The PDK used here is ASAP7 with modified .lib files: the timing, capacitance and power values were changed, while the .lef, .gds and wire RC files are unchanged. All results below are for the modified .lib, and differ from what the original PDK gives.

--- config.mk ---
export PLATFORM = asap7
export DESIGN_NAME = fetch_unit
export DESIGN_NICKNAME = d
export VERILOG_FILES = /design/src/rtl/fetch_pkg.sv /design/src/rtl/if_id_register.sv /design/src/rtl/fetch_unit.sv
export SDC_FILE = /design/constraint.sdc
export NUM_CORES = 1
export LEC_CHECK = 0
export ABC_AREA = 0
export BC_NLDM_LIB_FILES = /design/modified/asap7sc7p5t_AO_RVT_FF_nldm_211120.lib /design/modified/asap7sc7p5t_INVBUF_RVT_FF_nldm_220122.lib /design/modified/asap7sc7p5t_OA_RVT_FF_nldm_211120.lib /design/modified/asap7sc7p5t_SIMPLE_RVT_FF_nldm_211120.lib /design/modified/asap7sc7p5t_SEQ_RVT_FF_nldm_220123.lib
export BUFFER_PORTS_ARGS = -buffer_cell BUFx3_ASAP7_75t_R
export CAP_MARGIN = 20
export CORE_ASPECT_RATIO = 1.4
export CORE_UTILIZATION = 45
export CORNER = BC
export CTS_CLUSTER_SIZE = 16
export DETAILED_ROUTE_END_ITERATION = 16
export PLACE_DENSITY = 0.67
export SYNTH_ARGS = -nofsm -noshare
export SYNTH_HDL_FRONTEND = slang
export SYNTH_HIERARCHICAL = 1
export SYNTH_MINIMUM_KEEP_SIZE = 0
export SYNTH_SLANG_ARGS = --single-unit
--- constraint.sdc ---
# times in ps, capacitances in fF
create_clock -name clk -period 360 [get_ports clk]
set_input_delay 0 -clock clk [delete_from_list [all_inputs] [get_ports clk]]
set_output_delay 0 -clock clk [all_outputs]
set_load 0.5 [all_outputs]
--- src/rtl/fetch_pkg.sv ---
// Shared definitions for the instruction-fetch stage.
// Fetch FSM states, the canonical NOP and the default reset PC.
package fetch_pkg;

  localparam logic [31:0] NOP_INSTR        = 32'h0000_0013;
  localparam logic [31:0] DEFAULT_RESET_PC = 32'h0000_0000;

  typedef enum logic [1:0] {
    FETCH,
    HOLD,
    DROP
  } fetch_state_t;

endpackage

--- src/rtl/if_id_register.sv ---
// IF/ID pipeline register between fetch and decode.
// Priority: flush, then stall, then load, otherwise bubble.
module if_id_register
  import fetch_pkg::*;
#(
  parameter int XLEN = 32
) (
  input  logic            clk,
  input  logic            reset,
  input  logic            flush,
  input  logic            stall,
  input  logic            load,
  input  logic [31:0]     instr,
  input  logic [XLEN-1:0] pc,
  output logic [31:0]     instr_d,
  output logic [XLEN-1:0] pc_d,
  output logic [XLEN-1:0] pc_plus4_d,
  output logic            valid_d
);

  // Stage register update with flush > stall > load > bubble.
  always_ff @(posedge clk) begin
    if (reset || flush) begin
      instr_d    <= NOP_INSTR;
      pc_d       <= '0;
      pc_plus4_d <= '0;
      valid_d    <= 1'b0;
    end else if (!stall) begin
      if (load) begin
        instr_d    <= instr;
        pc_d       <= pc;
        pc_plus4_d <= pc + XLEN'(4);
        valid_d    <= 1'b1;
      end else begin
        instr_d    <= NOP_INSTR;
        pc_d       <= '0;
        pc_plus4_d <= '0;
        valid_d    <= 1'b0;
      end
    end
  end

endmodule

--- src/rtl/fetch_unit.sv ---
// Instruction-fetch stage: PC, imem handshake and IF/ID.
// DROP keeps a stale request stable until its response returns.
module fetch_unit
  import fetch_pkg::*;
#(
  parameter int          XLEN     = 32,
  parameter logic [XLEN-1:0] RESET_PC = DEFAULT_RESET_PC
) (
  input  logic            clk,
  input  logic            reset,
  input  logic            StallD,
  input  logic            FlushD,
  input  logic            PCSrcE,
  input  logic [XLEN-1:0] PCTargetE,
  output logic            imem_req,
  output logic [XLEN-1:0] imem_addr,
  input  logic            imem_ready,
  input  logic [31:0]     imem_rdata,
  output logic [31:0]     InstrD,
  output logic [XLEN-1:0] PCD,
  output logic [XLEN-1:0] PCPlus4D,
  output logic            ValidD
);

  fetch_state_t    state_q, state_d;
  logic [XLEN-1:0] pcf_q, pcf_d;
  logic [XLEN-1:0] drop_q, drop_d;
  logic [31:0]     hold_q, hold_d;
  logic            deliver;
  logic [31:0]     deliver_instr;

  // FSM state, PC and buffers.
  always_ff @(posedge clk) begin
    if (reset) begin
      state_q <= FETCH;
      pcf_q   <= RESET_PC;
      drop_q  <= '0;
      hold_q  <= '0;
    end else begin
      state_q <= state_d;
      pcf_q   <= pcf_d;
      drop_q  <= drop_d;
      hold_q  <= hold_d;
    end
  end

  // Next-state, PC update and memory request generation.
  always_comb begin
    state_d       = state_q;
    pcf_d         = pcf_q;
    drop_d        = drop_q;
    hold_d        = hold_q;
    deliver       = 1'b0;
    deliver_instr = hold_q;
    imem_req      = 1'b1;
    imem_addr     = pcf_q;
    unique case (state_q)
      FETCH: begin
        if (PCSrcE) begin
          pcf_d = PCTargetE;
          if (!imem_ready) begin
            drop_d  = pcf_q;
            state_d = DROP;
          end
        end else if (imem_ready) begin
          if (!StallD && !FlushD) begin
            deliver       = 1'b1;
            deliver_instr = imem_rdata;
            pcf_d         = pcf_q + XLEN'(4);
          end else begin
            hold_d  = imem_rdata;
            state_d = HOLD;
          end
        end
      end
      HOLD: begin
        imem_req = 1'b0;
        if (PCSrcE) begin
          pcf_d   = PCTargetE;
          state_d = FETCH;
        end else if (!StallD && !FlushD) begin
          deliver = 1'b1;
          pcf_d   = pcf_q + XLEN'(4);
          state_d = FETCH;
        end
      end
      DROP: begin
        imem_addr = drop_q;
        if (PCSrcE) pcf_d = PCTargetE;
        if (imem_ready) state_d = FETCH;
      end
      default: state_d = FETCH;
    endcase
  end

  if_id_register #(.XLEN(XLEN)) u_if_id (
    .clk        (clk),
    .reset      (reset),
    .flush      (FlushD),
    .stall      (StallD),
    .load       (deliver),
    .instr      (deliver_instr),
    .pc         (pcf_q),
    .instr_d    (InstrD),
    .pc_d       (PCD),
    .pc_plus4_d (PCPlus4D),
    .valid_d    (ValidD)
  );

endmodule

--- asap7_excerpts/config.mk ---
# Excerpt of asap7/config.mk
# A value set with ?= is a default, which the design's own settings replace.
export DONT_USE_CELLS          = *x1p*_ASAP7* *xp*_ASAP7*
export DONT_USE_CELLS          += SDF* ICG*
export PLACE_DENSITY ?= 0.60
export MIN_ROUTING_LAYER       ?= M2
export MIN_CLK_ROUTING_LAYER   ?= M4
export MAX_ROUTING_LAYER       ?= M7
--- asap7_excerpts/tech.lef ---
# Excerpt of asap7/lef/asap7_tech_1x_201209.lef
LAYER M2
  TYPE ROUTING ;
  DIRECTION HORIZONTAL ;
  WIDTH 0.018 ;
  PITCH 0.045 0.036 ;
END M2
LAYER M3
  TYPE ROUTING ;
  DIRECTION VERTICAL ;
  PITCH 0.036 ;
  WIDTH 0.018 ;
END M3
LAYER M4
  TYPE ROUTING ;
  DIRECTION HORIZONTAL ;
  PITCH 0.048 ;
  WIDTH 0.024 ;
END M4
LAYER M5
  TYPE ROUTING ;
  DIRECTION VERTICAL ;
  PITCH 0.048 ;
  WIDTH 0.024 ;
END M5
LAYER M6
  TYPE ROUTING ;
  DIRECTION HORIZONTAL ;
  PITCH 0.064 ;
  WIDTH 0.032 ;
END M6
LAYER M7
  TYPE ROUTING ;
  DIRECTION VERTICAL ;
  PITCH 0.064 ;
  WIDTH 0.032 ;
  TYPE ROUTING ;
  DIRECTION VERTICAL ;
END M7
# Excerpt of asap7/lef/asap7sc7p5t_28_R_1x_220121a.lef
SITE asap7sc7p5t
  CLASS CORE ;
  SIZE 0.054 BY 0.270 ;
END asap7sc7p5t
--- asap7_excerpts/setRC.tcl ---
# Excerpt of asap7/setRC.tcl
# Resistance in kohm and capacitance in fF, per um of wire. Final timing uses extracted values instead.
set_layer_rc -layer M2 -resistance 4.62311E-02 -capacitance 1.84542E-01
set_layer_rc -layer M3 -resistance 3.63251E-02 -capacitance 1.53955E-01
set_layer_rc -layer M4 -resistance 2.03083E-02 -capacitance 1.89434E-01
set_layer_rc -layer M5 -resistance 1.93005E-02 -capacitance 1.71593E-01
set_layer_rc -layer M6 -resistance 1.18619E-02 -capacitance 1.76146E-01
set_layer_rc -layer M7 -resistance 1.25311E-02 -capacitance 1.47030E-01
set_wire_rc -signal -resistance 3.23151E-02 -capacitance 1.73323E-01
set_wire_rc -clock -resistance 5.13971E-02 -capacitance 1.44549E-01
--- asap7_excerpts/modified/cells.lib ---
/* modified .lib (not the original values) */
/* Excerpt of the modified library that the flow read. It holds, for a selection of cell families,
   the type with the most total area after synthesis (run 1). It also covers part of the worst setup
   path after layout (run 1). Some of that path's arcs have their delay table, with only the index
   points near the path's slews and loads. Where several tables fit an arc's edges, the slowest sets
   its delay; tables that set no delay on this path are left out. Further tables are examples, with
   their first few index points only. Units and nominal conditions, the same in each file, are given
   once. Other cells, attributes and tables are omitted. */
/* /design/modified/asap7sc7p5t_AO_RVT_FF_nldm_211120.lib (modified) */
library (asap7sc7p5t_AO_RVT_FF_nldm_211120) {
  delay_model : table_lookup;
  capacitive_load_unit (1,ff);
  leakage_power_unit : "1pW";
  time_unit : "1ps";
  voltage_unit : "1V";
  nom_voltage : 0.77;
  lu_table_template (delay_template_7x7_x1) {
    variable_1 : input_net_transition;
    variable_2 : total_output_net_capacitance;
  }
  cell (AO22x1_ASAP7_75t_R) {
    area : 0.13122;
    leakage_power () {
      value : 72.5964;
    }
    pin (Y) {
      direction : output;
      function : "(A1 * A2) + (B1 * B2)";
      max_capacitance : 46.08;
      timing () {
        related_pin : "A1";
        timing_sense : positive_unate;
        timing_type : combinational;
        cell_rise (delay_template_7x7_x1) {
          index_1 ("5, 10");
          index_2 ("0.72, 1.44");
          values ( \
            "14.2097, 16.4819", \
            "15.0901, 17.3594" \
          );
        }
      }
    }
    pin (A1) {
      direction : input;
      capacitance : 0.369458;
      rise_capacitance : 0.369458;
      fall_capacitance : 0.369249;
    }
    pin (A2) {
      direction : input;
      capacitance : 0.401473;
      rise_capacitance : 0.396544;
      fall_capacitance : 0.401473;
    }
    pin (B1) {
      direction : input;
      capacitance : 0.391143;
      rise_capacitance : 0.391143;
      fall_capacitance : 0.386522;
    }
    pin (B2) {
      direction : input;
      capacitance : 0.414855;
      rise_capacitance : 0.414855;
      fall_capacitance : 0.414341;
    }
  }
}
/* /design/modified/asap7sc7p5t_INVBUF_RVT_FF_nldm_220122.lib (modified) */
library (asap7sc7p5t_INVBUF_RVT_FF_nldm_211120) {
  lu_table_template (delay_template_7x7_x1) {
    variable_1 : input_net_transition;
    variable_2 : total_output_net_capacitance;
  }
  power_lut_template (power_template_7x7_x1) {
    variable_1 : input_transition_time;
    variable_2 : total_output_net_capacitance;
  }
  cell (BUFx2_ASAP7_75t_R) {
    area : 0.0729;
    leakage_power () {
      value : 114.812;
    }
    pin (Y) {
      direction : output;
      function : "A";
      max_capacitance : 92.16;
      timing () {
        related_pin : "A";
        timing_sense : positive_unate;
        timing_type : combinational;
        cell_rise (delay_template_7x7_x1) {
          index_1 ("5, 10");
          index_2 ("1.44, 2.88");
          values ( \
            "11.9347, 14.0856", \
            "13.3688, 15.5142" \
          );
        }
      }
      internal_power () {
        related_pin : "A";
        rise_power (power_template_7x7_x1) {
          index_1 ("5, 10, 20");
          index_2 ("1.44, 2.88, 5.76");
          values ( \
            "0.14645, 0.153133, 0.160226", \
            "0.142066, 0.147885, 0.154638", \
            "0.138344, 0.14241, 0.146027" \
          );
        }
      }
    }
    pin (A) {
      direction : input;
      capacitance : 0.513567;
      rise_capacitance : 0.513567;
      fall_capacitance : 0.513268;
    }
  }
  cell (INVx1_ASAP7_75t_R) {
    area : 0.04374;
    leakage_power () {
      value : 19.8959;
    }
    pin (Y) {
      direction : output;
      function : "!A";
      max_capacitance : 46.08;
      timing () {
        related_pin : "A";
        timing_sense : negative_unate;
        timing_type : combinational;
        cell_rise (delay_template_7x7_x1) {
          index_1 ("40, 80, 160");
          index_2 ("5.76, 11.52, 23.04");
          values ( \
            "41.3216, 61.9389, 102.657", \
            "55.6245, 80.5862, 121.448", \
            "75.4645, 108.806, 158.782" \
          );
        }
      }
    }
    pin (A) {
      direction : input;
      capacitance : 0.704227;
      rise_capacitance : 0.704188;
      fall_capacitance : 0.704227;
    }
  }
}
/* /design/modified/asap7sc7p5t_OA_RVT_FF_nldm_211120.lib (modified) */
library (asap7sc7p5t_OA_RVT_FF_nldm_211120) {
  lu_table_template (delay_template_7x7_x1) {
    variable_1 : input_net_transition;
    variable_2 : total_output_net_capacitance;
  }
  cell (OA211x2_ASAP7_75t_R) {
    area : 0.11664;
    leakage_power () {
      value : 97.7843;
    }
    pin (Y) {
      direction : output;
      function : "(A1 * B * C) + (A2 * B * C)";
      max_capacitance : 92.16;
    }
    pin (A1) {
      direction : input;
      capacitance : 0.454579;
      rise_capacitance : 0.450777;
      fall_capacitance : 0.454579;
    }
    pin (A2) {
      direction : input;
      capacitance : 0.479152;
      rise_capacitance : 0.478856;
      fall_capacitance : 0.479152;
    }
    pin (B) {
      direction : input;
      capacitance : 0.367094;
      rise_capacitance : 0.367094;
      fall_capacitance : 0.361444;
    }
    pin (C) {
      direction : input;
      capacitance : 0.375699;
      rise_capacitance : 0.375699;
      fall_capacitance : 0.368879;
    }
  }
  cell (OAI22x1_ASAP7_75t_R) {
    area : 0.1458;
    pin (Y) {
      direction : output;
      function : "(!A1 * !A2) + (!B1 * !B2)";
      max_capacitance : 46.08;
      timing () {
        related_pin : "B2";
        timing_sense : negative_unate;
        timing_type : combinational;
        when : "(A1 * A2 * !B1)";
        cell_rise (delay_template_7x7_x1) {
          index_1 ("5, 10, 20");
          index_2 ("0.72, 1.44");
          values ( \
            "12.5469, 15.1314", \
            "14.5837, 17.1871", \
            "18.4683, 21.5033" \
          );
        }
      }
    }
    pin (A1) {
      direction : input;
      capacitance : 1.00602;
      rise_capacitance : 0.992284;
      fall_capacitance : 1.00602;
    }
    pin (A2) {
      direction : input;
      capacitance : 1.12156;
      rise_capacitance : 1.12156;
      fall_capacitance : 1.12075;
    }
    pin (B1) {
      direction : input;
      capacitance : 0.927688;
      rise_capacitance : 0.926528;
      fall_capacitance : 0.927688;
    }
    pin (B2) {
      direction : input;
      capacitance : 1.04938;
      rise_capacitance : 1.04938;
      fall_capacitance : 1.03556;
    }
  }
}
/* /design/modified/asap7sc7p5t_SIMPLE_RVT_FF_nldm_211120.lib (modified) */
library (asap7sc7p5t_SIMPLE_RVT_FF_nldm_250407) {
  lu_table_template (delay_template_7x7) {
    variable_1 : input_net_transition;
    variable_2 : total_output_net_capacitance;
  }
  power_lut_template (power_template_7x7) {
    variable_1 : input_transition_time;
    variable_2 : total_output_net_capacitance;
  }
  cell (AND2x2_ASAP7_75t_R) {
    area : 0.08748;
    cell_leakage_power : 72.1977;
    leakage_power () {
      value : 72.1977;
    }
    pin (Y) {
      direction : output;
      function : "(A * B)";
      max_capacitance : 92.16;
    }
    pin (A) {
      direction : input;
      capacitance : 0.480698;
      rise_capacitance : 0.480698;
      fall_capacitance : 0.471101;
    }
    pin (B) {
      direction : input;
      capacitance : 0.490459;
      rise_capacitance : 0.489718;
      fall_capacitance : 0.490459;
    }
  }
  cell (AND4x1_ASAP7_75t_R) {
    area : 0.10206;
    pin (Y) {
      direction : output;
      function : "(A * B * C * D)";
      max_capacitance : 46.08;
      timing () {
        related_pin : "D";
        timing_sense : positive_unate;
        timing_type : combinational;
        cell_rise (delay_template_7x7) {
          index_1 ("20, 40");
          index_2 ("0.72, 1.44");
          values ( \
            "25.2637, 28.4073", \
            "26.829, 30.0504" \
          );
        }
      }
    }
    pin (A) {
      direction : input;
      capacitance : 0.558952;
      rise_capacitance : 0.55793;
      fall_capacitance : 0.558952;
    }
    pin (B) {
      direction : input;
      capacitance : 0.52178;
      rise_capacitance : 0.52178;
      fall_capacitance : 0.512819;
    }
    pin (C) {
      direction : input;
      capacitance : 0.520294;
      rise_capacitance : 0.520294;
      fall_capacitance : 0.510537;
    }
    pin (D) {
      direction : input;
      capacitance : 0.535548;
      rise_capacitance : 0.535548;
      fall_capacitance : 0.525171;
    }
  }
  cell (NAND2x1_ASAP7_75t_R) {
    area : 0.08748;
    cell_leakage_power : 99.311;
    leakage_power () {
      value : 99.311;
    }
    pin (Y) {
      direction : output;
      function : "(!A) + (!B)";
      max_capacitance : 46.08;
      timing () {
        related_pin : "A";
        timing_sense : negative_unate;
        timing_type : combinational;
        cell_rise (delay_template_7x7) {
          index_1 ("5, 10, 20");
          index_2 ("0.72, 1.44");
          values ( \
            "12.8732, 16.197", \
            "15.594, 18.9376", \
            "20.4085, 24.3869" \
          );
        }
      }
      internal_power () {
        related_pin : "B";
        rise_power (power_template_7x7) {
          index_1 ("5, 10");
          index_2 ("0.72, 1.44");
          values ( \
            "0.274532, 0.300152", \
            "0.250389, 0.272617" \
          );
        }
      }
    }
    pin (A) {
      direction : input;
      capacitance : 0.917133;
      rise_capacitance : 0.917133;
      fall_capacitance : 0.888513;
    }
    pin (B) {
      direction : input;
      capacitance : 0.918467;
      rise_capacitance : 0.917099;
      fall_capacitance : 0.918467;
    }
  }
  cell (NOR2x1_ASAP7_75t_R) {
    area : 0.08748;
    cell_leakage_power : 61.011;
    leakage_power () {
      value : 61.011;
    }
    pin (Y) {
      direction : output;
      function : "(!A * !B)";
      max_capacitance : 46.08;
      timing () {
        related_pin : "A";
        timing_sense : negative_unate;
        timing_type : combinational;
        cell_rise (delay_template_7x7) {
          index_1 ("5, 10");
          index_2 ("0.72, 1.44");
          values ( \
            "8.71783, 11.145", \
            "10.2837, 12.7884" \
          );
        }
      }
    }
    pin (A) {
      direction : input;
      capacitance : 0.871552;
      rise_capacitance : 0.8422;
      fall_capacitance : 0.871552;
    }
    pin (B) {
      direction : input;
      capacitance : 0.883352;
      rise_capacitance : 0.883352;
      fall_capacitance : 0.881784;
    }
  }
  cell (OR3x1_ASAP7_75t_R) {
    area : 0.08748;
    cell_leakage_power : 63.3418;
    leakage_power () {
      value : 63.3418;
    }
    pin (Y) {
      direction : output;
      function : "(A) + (B) + (C)";
      max_capacitance : 46.08;
      timing () {
        related_pin : "A";
        timing_sense : positive_unate;
        timing_type : combinational;
        cell_rise (delay_template_7x7) {
          index_1 ("5, 10");
          index_2 ("0.72, 1.44");
          values ( \
            "9.58611, 11.5835", \
            "10.9365, 12.9364" \
          );
        }
      }
    }
    pin (A) {
      direction : input;
      capacitance : 0.588326;
      rise_capacitance : 0.588326;
      fall_capacitance : 0.58722;
    }
    pin (B) {
      direction : input;
      capacitance : 0.551868;
      rise_capacitance : 0.541314;
      fall_capacitance : 0.551868;
    }
    pin (C) {
      direction : input;
      capacitance : 0.581641;
      rise_capacitance : 0.569847;
      fall_capacitance : 0.581641;
    }
  }
  cell (XNOR2x2_ASAP7_75t_R) {
    area : 0.16038;
    cell_leakage_power : 149.734;
    leakage_power () {
      value : 149.734;
    }
    pin (Y) {
      direction : output;
      function : "(A * B) + (!A * !B)";
      max_capacitance : 92.16;
      timing () {
        related_pin : "B";
        timing_sense : negative_unate;
        timing_type : combinational;
        when : "!A";
        cell_fall (delay_template_7x7) {
          index_1 ("10, 20");
          index_2 ("1.44, 2.88");
          values ( \
            "39.413, 43.375", \
            "42.3357, 46.2998" \
          );
        }
      }
    }
    pin (A) {
      direction : input;
      capacitance : 0.876614;
      rise_capacitance : 0.871422;
      fall_capacitance : 0.876614;
    }
    pin (B) {
      direction : input;
      capacitance : 0.821615;
      rise_capacitance : 0.821615;
      fall_capacitance : 0.743756;
    }
  }
}
/* /design/modified/asap7sc7p5t_SEQ_RVT_FF_nldm_220123.lib (modified) */
library (asap7sc7p5t_SEQ_RVT_FF_nldm_220123) {
  lu_table_template (delay_template_7x7) {
    variable_1 : input_net_transition;
    variable_2 : total_output_net_capacitance;
  }
  power_lut_template (passive_power_template_7x1) {
    variable_1 : input_transition_time;
  }
  cell (DFFHQNx1_ASAP7_75t_R) {
    area : 0.2916;
    leakage_power () {
      value : 93.4328;
    }
    pin (QN) {
      direction : output;
      function : "IQN";
      max_capacitance : 46.08;
      timing () {
        related_pin : "CLK";
        timing_sense : non_unate;
        timing_type : rising_edge;
        cell_fall (delay_template_7x7) {
          index_1 ("10, 20");
          index_2 ("2.88, 5.76, 11.52");
          values ( \
            "71.5377, 86.2436, 110.75", \
            "76.0361, 90.7469, 115.304" \
          );
        }
      }
    }
    pin (CLK) {
      direction : input;
      capacitance : 0.610752;
      rise_capacitance : 0.605415;
      fall_capacitance : 0.610752;
      internal_power () {
        when : "(!D * !QN)";
        fall_power (passive_power_template_7x1) {
          index_1 ("5, 10");
          values ( \
            "0.883225, 0.876096" \
          );
        }
      }
    }
    pin (D) {
      direction : input;
      capacitance : 0.726979;
      rise_capacitance : 0.726979;
      fall_capacitance : 0.72453;
    }
    ff (IQN,IQNN) {
      clocked_on : "CLK";
      next_state : "!D";
    }
  }
}
(results with the modified .lib)
[Yosys cells after proc, flatten, opt, wreduce, memory -nomap -nowiden]
Cells that the tools add are included.
Storage, ports and cells
  memory bits (read-only): 0
  bits of input ports: 70
  flip-flop bits (word level): 195
  bits in writable memories: 0
  latch bits: 0
  output and inout bits: 130
  memories kept: 0
Cells by class
  shifts and indexed selects: 0
  multipliers: 0
  muxes and demuxes: 29
  magnitude comparators: 0
  eq/ne operators: 8
  bitwise logic cells: 3
  div/mod/pow operators: 0
  reductions and logical operators: 10
  add/sub/neg operators: 1
Operators by type and width (count)
  $mux 32: 13
  $pmux 32 s3: 1
  $add 32x3->32 const B: 1
  $mux 2: 7
  $ne 3x3->1 const B: 4
  $mux 1: 6
  $pmux 2 s3: 1
  $reduce_and 3->1: 2
  $reduce_and 5->1: 1
  $ne 2x2->1 const B: 2
  $reduce_and 4->1: 1
  $not 1->1: 3
  $reduce_bool 3->1: 1
  $eq 2x1->1 const B: 1
  $eq 2x2->1 const B: 1
  $logic_not 1->1: 2
  $logic_not 2->1: 1
  $pmux 1 s2: 1
  $logic_and 1x1->1: 1
  $logic_or 1x1->1: 1

[Logic depth before layout (Yosys ltp)]
Gate-level depths: netlist (run 1).
  word-level depth: 7
  depth in mapped cells: 9
  gate-level depth less buffers: 7

[Hierarchy]
The synthesis (run 1) kept the hierarchy.
By module, submodules not included
  fetch_unit: cells an instance 771, instances 1, area an instance 89.507 sq um, seq. area each 28.577 sq um
  if_id_register: cells an instance 481, instances 1, area an instance 64.137 sq um, seq. area each 27.702 sq um

[Worst setup path after synthesis (run 1)]
No wires, ideal clock.
  path kind: register -> register
  start point: register pcf_q[2]
  end point: register u_if_id.pc_plus4_d[20]
  clock period less this slack: 290.6 ps
  arrival: 271.2 ps
  path slack: 69.4 ps
  cell stages (with the launch flop): 8
  cell sequence: DFFHQNx1 > INVx1 > BUFx6f > AND5x2 > AND4x2 > AND4x1 > XNOR2x2 > OAI22x1
On the way
  cells in the longest elaborated chain, start to end: 2
Ends and longest elaborated chain
  from (decl): RTL line fetch_unit.sv:26  | logic [XLEN-1:0] pcf_q, pcf_d;
  from (signal assigned): RTL line fetch_unit.sv:41  | pcf_q <= pcf_d;
  $add 32x3->32: RTL line if_id_register.sv:32  | pc_plus4_d <= pc + XLEN'(4);
  $mux 32: RTL line if_id_register.sv:29  | if (load) begin
  to (signal assigned): RTL line if_id_register.sv:32
  to (decl): RTL line if_id_register.sv:17  | output logic [XLEN-1:0] pc_plus4_d,
Every way passes these cells.
A chain may end at the register's enable or synchronous reset.

[Worst setup path in the final report (run 1)]
  start point: register pcf_q[3]
  end point: register u_if_id.pc_plus4_d[22]
The elaborated chain is that of the path after synthesis.

[Use of the excerpt's cells after synthesis (run 1)]
Cells by type
  DFFHQNx1: count 193, area of all instances 56.279 sq um
  BUFx2: count 150, area of all instances 10.935 sq um
  NAND2x1: count 116, area of all instances 10.148 sq um
  AO22x1: count 73, area of all instances 9.579 sq um
  OA211x2: count 77, area of all instances 8.981 sq um
  INVx1: count 170, area of all instances 7.436 sq um
  AND2x2: count 84, area of all instances 7.348 sq um
  OR3x1: count 46, area of all instances 4.024 sq um
  OAI22x1: count 22, area of all instances 3.208 sq um
  XNOR2x2: count 18, area of all instances 2.887 sq um
  AND4x1: count 19, area of all instances 1.939 sq um
  NOR2x1: count 13, area of all instances 1.137 sq um
  other types (29): count 271, area of all instances 29.743 sq um
  all cells: count 1252, area of all instances 153.644 sq um

[Slew, load and delay along the final worst setup path (run 1)]
Extracted parasitics: loads include the wires, and delays are computed at the effective capacitance, not at the whole load.
Launch
  path kind: register -> register
  launch clock arrival: 53.1 ps
Arcs
  DFFHQNx1: pins CLK->QN, transitions rise->fall, input wire delay 0.0 ps, input slew 10.3 ps, fanout 6, load capacitance 4.91 fF, cell delay 81.8 ps
  INVx1: pins A->Y, transitions fall->rise, input wire delay 0.1 ps, input slew 59.8 ps, fanout 7, load capacitance 5.77 fF, cell delay 48.1 ps
  AND5x2: pins D->Y, transitions rise->rise, input wire delay 0.5 ps, input slew 63.6 ps, fanout 5, load capacitance 3.41 fF, cell delay 42.1 ps
  AND4x2: pins B->Y, transitions rise->rise, input wire delay 0.5 ps, input slew 20.3 ps, fanout 7, load capacitance 5.91 fF, cell delay 39.5 ps
  AND4x1: pins D->Y, transitions rise->rise, input wire delay 1.9 ps, input slew 29.6 ps, fanout 1, load capacitance 0.86 fF, cell delay 26.6 ps
  XNOR2x2: pins B->Y, transitions rise->fall, input wire delay 0.1 ps, input slew 12.3 ps, fanout 1, load capacitance 1.22 fF, cell delay 39.5 ps
  OAI22x1: pins B2->Y, transitions fall->rise, input wire delay 0.1 ps, input slew 12.9 ps, fanout 1, load capacitance 0.88 fF, cell delay 16.3 ps
End of the path
  arrival: 350.3 ps
  required time: 389.7 ps
  path slack: 39.4 ps

(results with the modified .lib)
==> flow_summary.toml, run 1 <==
[sta]
finalCritPeriodShare = 0.891
drv_slew = 0
skew_ps = 5.44
max_freq_ghz = 3.12
min_period_ps = 321
timing.final.hold_violations = 0
worstMarginPinSlew_ps = 152
setup_tns_ps = 0
rsz0062_at_grt = "false"
setup_slack_ps = 39.4
setup_viol = 0
slew_headroom = 0.524

[clock_network]
cts_sinks = 193
cts_buffers = 17
tritoncts = "done"
clockRootBuffer = "BUFx8"
clock_path_buffers = 2
htreeDepth = 4
clk_pin_slew_worst_paths_ps = 10
clk_latency_ps = 55

[route]
route.detailed.drc = 0
ant_nets = 0
num_vias = 12300
wl_um = 3880
drt_iter0_markers = 196
avgRoutedWirePerCell_um = 2.19
viasPerCell = 6.97
firstDrtPassIters = 4

[synth]
synth-compound-area-share = 0.252
synth-main-ff-cell = "DFFHQNx1"
synth_comb_area_leader = "compound AO/OA/AOI/OAI gates"
yosysWarnings = 33
synthTopCellsByCount = "193 x DFFHQNx1, 170 x INVx1, 150 x BUFx2, 116 x NAND2x1"
synth_top_area_share = 0.366
yosysMostFrequentCell = "DFFHQNx1"
avgSynthCellArea_um2 = 0.123
synthAdderAreaFrac = 0
synth.net_count = 1322
yosysSeqAreaShare = 0.366
synth_async_sr_flop_share = 0
synth_largest_area_cell = "DFFHQNx1"
netlist_top_cells_area = "DFFHQNx1 37%, BUFx2 7.1%, NAND2x1 6.6%"
synth-xor-area-share = 0.0284
synthSimpleGateAreaFrac = 0.221
yosys.cell_types.count = 41
synth_seq_cells = 193
synthCells = 1252
syn_area_um2 = 154

[place]
hpwl_um = 2650
io_buffer_count = 199
gp_congestion = 0.535
pre_cts_ws_ps = 53.8

[die]
die_area_um2 = 420
die_x_um = 17.6
ioPinCount = 200
die_h_um = 23.9
start_util = 0.457
std_cell_rows = 80
core_um2 = 336

[critical_path]
r2r-start = "pcf_q[3]$_SDFFE_PP0P_"
critPathLaunchType = "flop"
worstSetupPathType = "reg2reg"
worst_setup_path_end_kind = "flop"
r2r_slack_ps = 39
path_max_fanout = 7
cp_data_arrival_time_ps = 350
cp.required_ps = 390
reg2regPathDepth = 6
r2r-end = "u_if_id/pc_plus4_d[22]$_SDFFE_PP0N_"

[global_route]
grt_overflow = 0
grt_use_m3 = 0.244
grt_pass1_vias = 11500
m2_usage = 0.237
grt_pass1_wl_um = 5940
grtUsagem4 = 0.0287
top_usage_layer = "M3"
grt_max_degree = 74
grt_usage = 0.111

[min_path]
worstHoldStart = "imem_rdata[18]"
hold_depth = 5
hold_class = "in2reg"
hold_path_end = "hold_q[18]$_SDFFE_PP0P_"

[finish]
drive_gt1_frac = 0.511
nets = 1665
diodes = 0
syn_to_final_growth_pct = 25.5

[power]
power.leakage_nw = 126
cellPowerDensity_nw_per_um2 = 11000
ir_drop_mv = 4.95

[job]
maxCapViolCount = 0

[run_status]
outcome = "finished clean"
[per-layer routing]
metal,wire [µm],vias to the layer above
M7,0,-
M6,0,0
M5,118,0
M4,349,115
M3,2040,729
M2,1370,6622
M1,-,4858
[cells by family after synthesis]
logic type | after synthesis
AO/OA/AOI/OAI | 331
flip-flops | 193
buffers and inverters | 337
AND/OR/NAND/NOR | 364
XOR/XNOR | 27
[cells in the final DEF (no fill, tap or decap), types with 7 or more instances in the layout]
cell / count
BUFx2: 253
BUFx3: 235
DFFHQNx1: 193
INVx1: 169
NAND2x1: 115
AND2x2: 84
OA21x2: 84
OA211x2: 77
AO22x1: 73
OR3x1: 46
AO21x1: 35
AND3x1: 26
OR4x1: 23
OAI22x1: 22
AND4x1: 18
XNOR2x2: 18
BUFx16f: 16
OAI21x1: 14
NOR2x1: 12
AOI21x1: 11
OR2x2: 8
AND5x1: 8
XOR2x2: 7
[through the flow]
step | utilization | std cells | cell area (µm²) | power, mW | hold WS (ps)
4_1_cts | 0.574 | 1766 | 193 | 2.12 | 0.0481
6_report | 0.574 | 1768 | 193 | 2.12 | 2.97
2_1_floorplan | - | 1252 | 154 | 1.29 | 0.521
3_5_place_dp | 0.496 | 1483 | 167 | 1.35 | 13.3
3_3_place_gp | 0.496 | 1483 | 167 | 1.35 | 13.2
5_1_grt | 0.574 | 1768 | 193 | 2.17 | 0.311
[sequential cells by signal, summed over array words and instances (netlist names)]
signal / flops
u_if_id/pc_plus4_d: 30
u_if_id/valid_d: 1
pcf_q: 32
drop_q: 32
u_if_id/pc_d: 32
state_q: 2
u_if_id/instr_d: 32
hold_q: 32
[timing repair]
item	4_1_cts	5_1_grt
setup buffers	0	0
resized for setup	0	0
hold endpoints to repair	99	2
hold buffers	251	2
setup endpoints to repair	0	0
[worst max-delay path by stage]
| stage | from | to | slack, ps | cells past startpoint |
|---|---|---|---|---|
| finish | pcf_q[3]$_SDFFE_PP0P_ | u_if_id/pc_plus4_d[22]$_SDFFE_PP0N_ | 39 | 6 |
| global placement | pcf_q[3]$_SDFFE_PP0P_ | u_if_id/pc_plus4_d[19]$_SDFFE_PP0N_ | 58 | 6 |
| detailed placement | pcf_q[3]$_SDFFE_PP0P_ | u_if_id/pc_plus4_d[19]$_SDFFE_PP0N_ | 54 | 6 |
| global route | pcf_q[3]$_SDFFE_PP0P_ | u_if_id/pc_plus4_d[20]$_SDFFE_PP0N_ | 31 | 6 |
| CTS | pcf_q[3]$_SDFFE_PP0P_ | u_if_id/pc_plus4_d[22]$_SDFFE_PP0N_ | 43 | 6 |
| floorplan | pcf_q[2]$_SDFFE_PP0P_ | u_if_id/pc_plus4_d[20]$_SDFFE_PP0N_ | 69 | 7 |
[report_power, final]
part,total [mW],internal (mW),switching (mW)
registers,1.05,1.03,0.0213
clock network,0.748,0.378,0.370
logic,0.318,0.156,0.161
[cell type report]
type | instances | area (µm²)
Tap cell | 160 | 4.67
Multi-Input combinational cell | 722 | 77.3
Inverter | 172 | 7.60
Sequential cell | 193 | 56.3
Fill cell | 1812 | 143
Timing Repair Buffer | 489 | 39.3
Clock inverter | 7 | 0.656
Clock buffer | 25 | 7.09
[worst max-delay path, cell delays in order, from the launching register on]
cell,delay [ps]
DFFHQNx1,82
INVx1,48
AND5x2,42
AND4x2,40
AND4x1,27
XNOR2x2,39
OAI22x1,16
Note: power is estimated with default switching activity, not from simulation.
==> run 2, diff against run 1 <==
--- a/config.mk
+++ b/config.mk
@@ -14,9 +14,8 @@
 export CORNER = BC
 export CTS_CLUSTER_SIZE = 16
 export DETAILED_ROUTE_END_ITERATION = 16
-export PLACE_DENSITY = 0.67
+export PLACE_DENSITY = 0.68
 export SYNTH_ARGS = -nofsm -noshare
 export SYNTH_HDL_FRONTEND = slang
-export SYNTH_HIERARCHICAL = 1
-export SYNTH_MINIMUM_KEEP_SIZE = 0
 export SYNTH_SLANG_ARGS = --single-unit
+export TNS_END_PERCENT = 5
(results with the modified .lib)
==> run 2 against run 1 <==
  * Sequential share of layout area is 0.77 points higher
  * Highest routed layer unchanged
  * Area after synthesis is 4.6% lower
  * Fmax is 0.44% higher
  * Core utilization is 1.4 points higher
  * Wire length is 3.1% lower
  * Sequential cell count stayed put
  * Critical path type unchanged
  * Register-to-register slack hardly changed
  * Non-clock buffer count is 56 higher
  * Final area is 2.5% lower
  * Hold slack worse by 0.18 ps
  * Global-route usage hardly changed
==> flow_summary.toml, run 2 <==
[run_status]
outcome = "finished clean"

[clock_network]
cts_setup_buffers = 0
cts_sinks = 193
clk_pin_slew_worst_paths_ps = 14
clock_path_buffers = 2
cts_resized = 0
clockRootBuffer = "BUFx4"
cts_buffers = 17
clk_latency_ps = 58
htreeDepth = 4
tritoncts = "done"

[finish]
nets = 1648
layout_commonest_cell = "BUFx2"
fin_area_um2 = 188
fin_util = 0.588
layout_common_cells = "317 x BUFx2, 226 x BUFx3, 192 x DFFHQNx1"
drive_gt1_frac = 0.484
final_cells = 1746
syn_to_final_growth_pct = 28.2
diodes = 0

[die]
ioPinCount = 200
die_h_um = 23.4
core_um2 = 320
start_util = 0.459
die_x_um = 17.3
std_cell_rows = 78
die_area_um2 = 403

[route]
num_vias = 12000
drt_iter0_markers = 197
wl_um = 3760
avgRoutedWirePerCell_um = 2.15
route.detailed.drc = 0
ant_nets = 0
firstDrtPassIters = 4
viasPerCell = 6.89

[synth]
yosysSeqAreaShare = 0.384
synthAdderAreaFrac = 0
synthSimpleGateAreaFrac = 0.207
synth-compound-area-share = 0.255
yosys.cell_types.count = 41
synthTopCellsByCount = "193 x DFFHQNx1, 168 x BUFx2, 166 x INVx1, 135 x NAND2x1, 85 x OA211x2"
synth_seq_cells = 193
synth-xor-area-share = 0.0114
syn_area_um2 = 147
synthCells = 1195
yosysWarnings = 1
synth_async_sr_flop_share = 0
synth_comb_area_leader = "compound AO/OA/AOI/OAI gates"
yosysMostFrequentCell = "DFFHQNx1"
synth-main-ff-cell = "DFFHQNx1"
synth_top_area_share = 0.384
synth_largest_area_cell = "DFFHQNx1"
netlist_top_cells_area = "DFFHQNx1 38%, BUFx2 8.4%, NAND2x1 8.1%"
avgSynthCellArea_um2 = 0.123
synth.net_count = 1265

[place]
gp_congestion = 0.550
pre_cts_ws_ps = 54.6
placed_cell_area_um2 = 158
io_buffer_count = 199
hpwl_um = 2390
place_inst = 1398

[critical_path]
r2r-start = "state_q[0]$_SDFFE_PP0P_"
worstSetupPathType = "reg2reg"
startpoint = "state_q[0]$_SDFFE_PP0P_"
worst_setup_path_end_kind = "flop"
cp.required_ps = 407
critPathLaunchType = "flop"
cp_data_arrival_time_ps = 366
path_max_fanout = 64

[sta]
holdWs_ps = 2.79
finalCritPeriodShare = 0.887
min_period_ps = 319
skew_ps = 4.22
max_freq_ghz = 3.13
rsz0062_at_grt = "false"
timing.final.hold_violations = 0
worstMarginPinSlew_ps = 157
slew_headroom = 0.510
setup_tns_ps = 0
drv_slew = 0
setup_slack_ps = 40.8
setup_viol = 0

[power]
cellPowerDensity_nw_per_um2 = 10700
ir_drop_mv = 3.97
power_mw = 2.02
power.leakage_nw = 122

[global_route]
grt_max_degree = 69
grt_usage = 0.111
grt_pass1_vias = 11000
grt_pass1_wl_um = 5740
grt_overflow = 0

[min_path]
hold_class = "in2reg"
worstHoldStart = "PCTargetE[21]"

[job]
maxCapViolCount = 0
## run 2: changes by cell type in the layout (fill, tap and decap cells not counted), sizes merged, moves of 20 or more
cell	before	now
OA21	84	3
AOI21	11	74
BUF	514	569
AO22	73	32
AO221	2	32
AND2	84	62
AND4	23	3
OAI22	22	2
## run 2: layer usage
layer  global-route usage  up-vias  wire length [µm]
M2                  0.252     6469              1420
M1                      -     4703                 -
M3                  0.230      743              1890
M4                 0.0280      115               335
M5                 0.0307        0               117
M6                      0        0                 0
M7                      0        -                 0
## run 2: area by class of cell
class	count	area, µm²
inverters	167	7.33
multi-input cells	654	69.4
flip-flops and latches	193	56.3
clock buffers	24	5.67
well taps	156	4.55
clock inverters	7	1.39
repair buffers	545	43.2
fillers	1627	132
## run 2: repair_timing
action	4_1_cts	5_1_grt
endpoints found under the setup margin	0	0
hold endpoints to repair	122	19
hold buffers	288	29
## run 2: logic make-up (layout without fill, tap and decap cells)
kind of cell / Yosys count / in the layout
flops: 193 / 193
buf+inv: 348 / 743
xor+xnor: 10 / 10
compound gates: 312 / 312
simple gates: 332 / 332
## run 2: final timing paths
path	end	slack (ps)	cells past startpoint
worst max register to register	hold_q[26]$_SDFFE_PP0P_	41	8
worst min register to register	u_if_id.instr_d[22]$_SDFFE_PP0N_	68	2
worst max-delay path	hold_q[26]$_SDFFE_PP0P_	41	8
worst min-delay path	pcf_q[21]$_SDFFE_PP0P_	3	5
## run 2: power breakdown
part | switching [mW] | leakage (nW) | internal [mW]
logic | 0.153 | 94.6 | 0.142
registers | 0.0267 | 19.5 | 1.03
clock network | 0.357 | 7.71 | 0.310
## run 2: worst max-delay path: stages, from the launching register on
cell	delay, ps
DFFHQNx2	69
BUFx3	37
AND3x1	30
INVx1	12
OR3x1	20
BUFx3	40
NAND2x1	34
OA211x2	33
BUFx2	14
==> run 3, diff against run 2 <==
--- a/config.mk
+++ b/config.mk
@@ -14,7 +14,7 @@
 export CORNER = BC
 export CTS_CLUSTER_SIZE = 16
 export DETAILED_ROUTE_END_ITERATION = 16
-export PLACE_DENSITY = 0.68
+export PLACE_DENSITY = 0.7
 export SYNTH_ARGS = -nofsm -noshare
 export SYNTH_HDL_FRONTEND = slang
 export SYNTH_SLANG_ARGS = --single-unit
==> constraint.sdc (replaced) <==
# times in ps, capacitances in fF
create_clock -name clk -period 290 [get_ports clk]
set_input_delay 0 -clock clk [delete_from_list [all_inputs] [get_ports clk]]
set_output_delay 0 -clock clk [all_outputs]
set_load 0.5 [all_outputs]
(results with the modified .lib)
==> run 3 against run 2 <==
  * Combinational power rose by 30%
  * Register-to-register slack worse by 32 ps
  * Setup slack worse by 32 ps
  * Global-route usage increased by 0.47 points
  * Die area stayed put
  * Total power up 22%
  * Clock skew barely moved
  * Critical path depth decreased by 2
  * Core utilization is 1.2 points higher
  * Via count grew 3.6%
  * Final area increased by 2.1%
  * Critical path type unchanged
  * Largest cell class unchanged
  * Largest power group unchanged
==> flow_summary.toml, run 3 (synthesized netlist as in run 2, its figures left out) <==
[min_path]
worstHoldStart = "StallD"
hold_depth = 6
hold_path_end = "u_if_id.pc_d[29]$_SDFFE_PP0N_"
hold_class = "in2reg"

[sta]
rsz0062_at_grt = "true"
setup_tns_ps = 0
drv_slew = 0
worstMarginPinSlew_ps = 162
skew_ps = 4.23
min_period_ps = 281
setup_viol = 0
max_freq_ghz = 3.56
finalCritPeriodShare = 0.968
slew_headroom = 0.493
timing.final.hold_violations = 0

[global_route]
grt_max_degree = 53
grt_overflow = 0
grt_pass1_wl_um = 5970
grt_pass1_vias = 11400
grt_usage = 0.116

[clock_network]
clk_latency_ps = 59
htreeDepth = 4
tritoncts = "done"
cts_sinks = 193
clockRootBuffer = "BUFx4"
clock_path_buffers = 2
clk_pin_slew_worst_paths_ps = 14
cts_resized = 0
cts_buffers = 17

[route]
drt-m2-wl_um = 1400
num_vias = 12500
m4_wirelength_um = 404
wl_um = 3910
firstDrtPassIters = 4
viasPerCell = 6.92
wl_m3_um = 2010
drt_iter0_markers = 239
route.detailed.drc = 0
ant_nets = 0
avgRoutedWirePerCell_um = 2.17

[power]
power_mw = 2.46
power.leakage_nw = 128
cellPowerDensity_nw_per_um2 = 12800
ir_drop_mv = 4.90

[finish]
syn_to_final_growth_pct = 30.9
layout_commonest_cell = "BUFx2"
fin_util = 0.600
layout_common_cells = "345 x BUFx2, 253 x BUFx3, 193 x DFFHQNx1"
diodes = 0
nets = 1703
drive_gt1_frac = 0.500

[place]
gp_congestion = 0.572
io_buffer_count = 199
hpwl_um = 2480

[die]
start_util = 0.459
core_um2 = 320
die_x_um = 17.3
die_h_um = 23.4
die_area_um2 = 403
ioPinCount = 200
std_cell_rows = 78

[critical_path]
path_max_fanout = 21
cp.required_ps = 328
r2r_slack_ps = 9
cp_data_arrival_time_ps = 319
r2r-start = "state_q[0]$_SDFFE_PP0P_"
r2r-end = "pcf_q[11]$_SDFFE_PP0P_"
worst_setup_path_end_kind = "flop"
reg2regPathDepth = 6
critPathLaunchType = "flop"
worstSetupPathType = "reg2reg"

[job]
maxCapViolCount = 0

[run_status]
outcome = "finished clean"
==> run 3: layout make-up <==
type | instances | area [µm²]
flip-flops and latches | 193 | 56.3
repair buffers | 600 | 47.7
inverters | 167 | 7.33
multi-input cells | 654 | 69.4
well taps | 156 | 4.55
clock buffers | 23 | 4.74
fillers | 1530 | 128
clock inverters | 8 | 1.76
==> run 3: stage by stage <==
stage                     cell area (µm²)  cells  hold slack (ps)  setup slack, ps
after global routing                  192   1801            0.205           -0.477
after global placement                160   1425             13.7             27.1
after floorplan                       147   1195            0.397             13.6
final                                 192   1801             1.48             9.15
after detailed placement              160   1425             13.6             22.3
after CTS                             188   1752            -38.1             8.40
==> run 3: worst max-delay path by stage <==
stage | depth (start not counted) | endpoint | from
floorplan | 7 | pcf_q[24]$_SDFFE_PP0P_ | pcf_q[8]$_SDFFE_PP0P_
global placement | 5 | pcf_q[20]$_SDFFE_PP0P_ | pcf_q[8]$_SDFFE_PP0P_
detailed placement | 5 | pcf_q[20]$_SDFFE_PP0P_ | pcf_q[8]$_SDFFE_PP0P_
CTS | 6 | pcf_q[11]$_SDFFE_PP0P_ | state_q[0]$_SDFFE_PP0P_
global route | 7 | pcf_q[11]$_SDFFE_PP0P_ | state_q[0]$_SDFFE_PP0P_
finish | 6 | pcf_q[11]$_SDFFE_PP0P_ | state_q[0]$_SDFFE_PP0P_
==> run 3: routing by layer <==
layer / track usage / vias to the layer above / part of all wire
M7: 0 / - / 0
M6: 0 / 0 / 0
M5: 0.0256 / 0 / 0.024
M4: 0.0307 / 101 / 0.10
M3: 0.249 / 855 / 0.51
M2: 0.256 / 6690 / 0.36
M1: - / 4814 / -
==> run 3: critical path, stage by stage, from the launching register on <==
cell	delay (ps)
DFFHQNx1	69
INVx1	34
OAI21x1	35
AOI21x1	38
OA211x2	62
BUFx2	15
AOI211x1	9
==> run 3: repair_timing <==
item / 4_1_cts / 5_1_grt
setup buffers: 0 / 0
endpoints found under the setup margin: 0 / 3
endpoints found under the hold margin: 116 / 43
hold buffers: 296 / 49
==> run 3: report_power, final <==
group | internal [mW] | switching (mW)
Clock | 0.324 | 0.447
Sequential | 1.28 | 0.0246
Combinational | 0.181 | 0.203
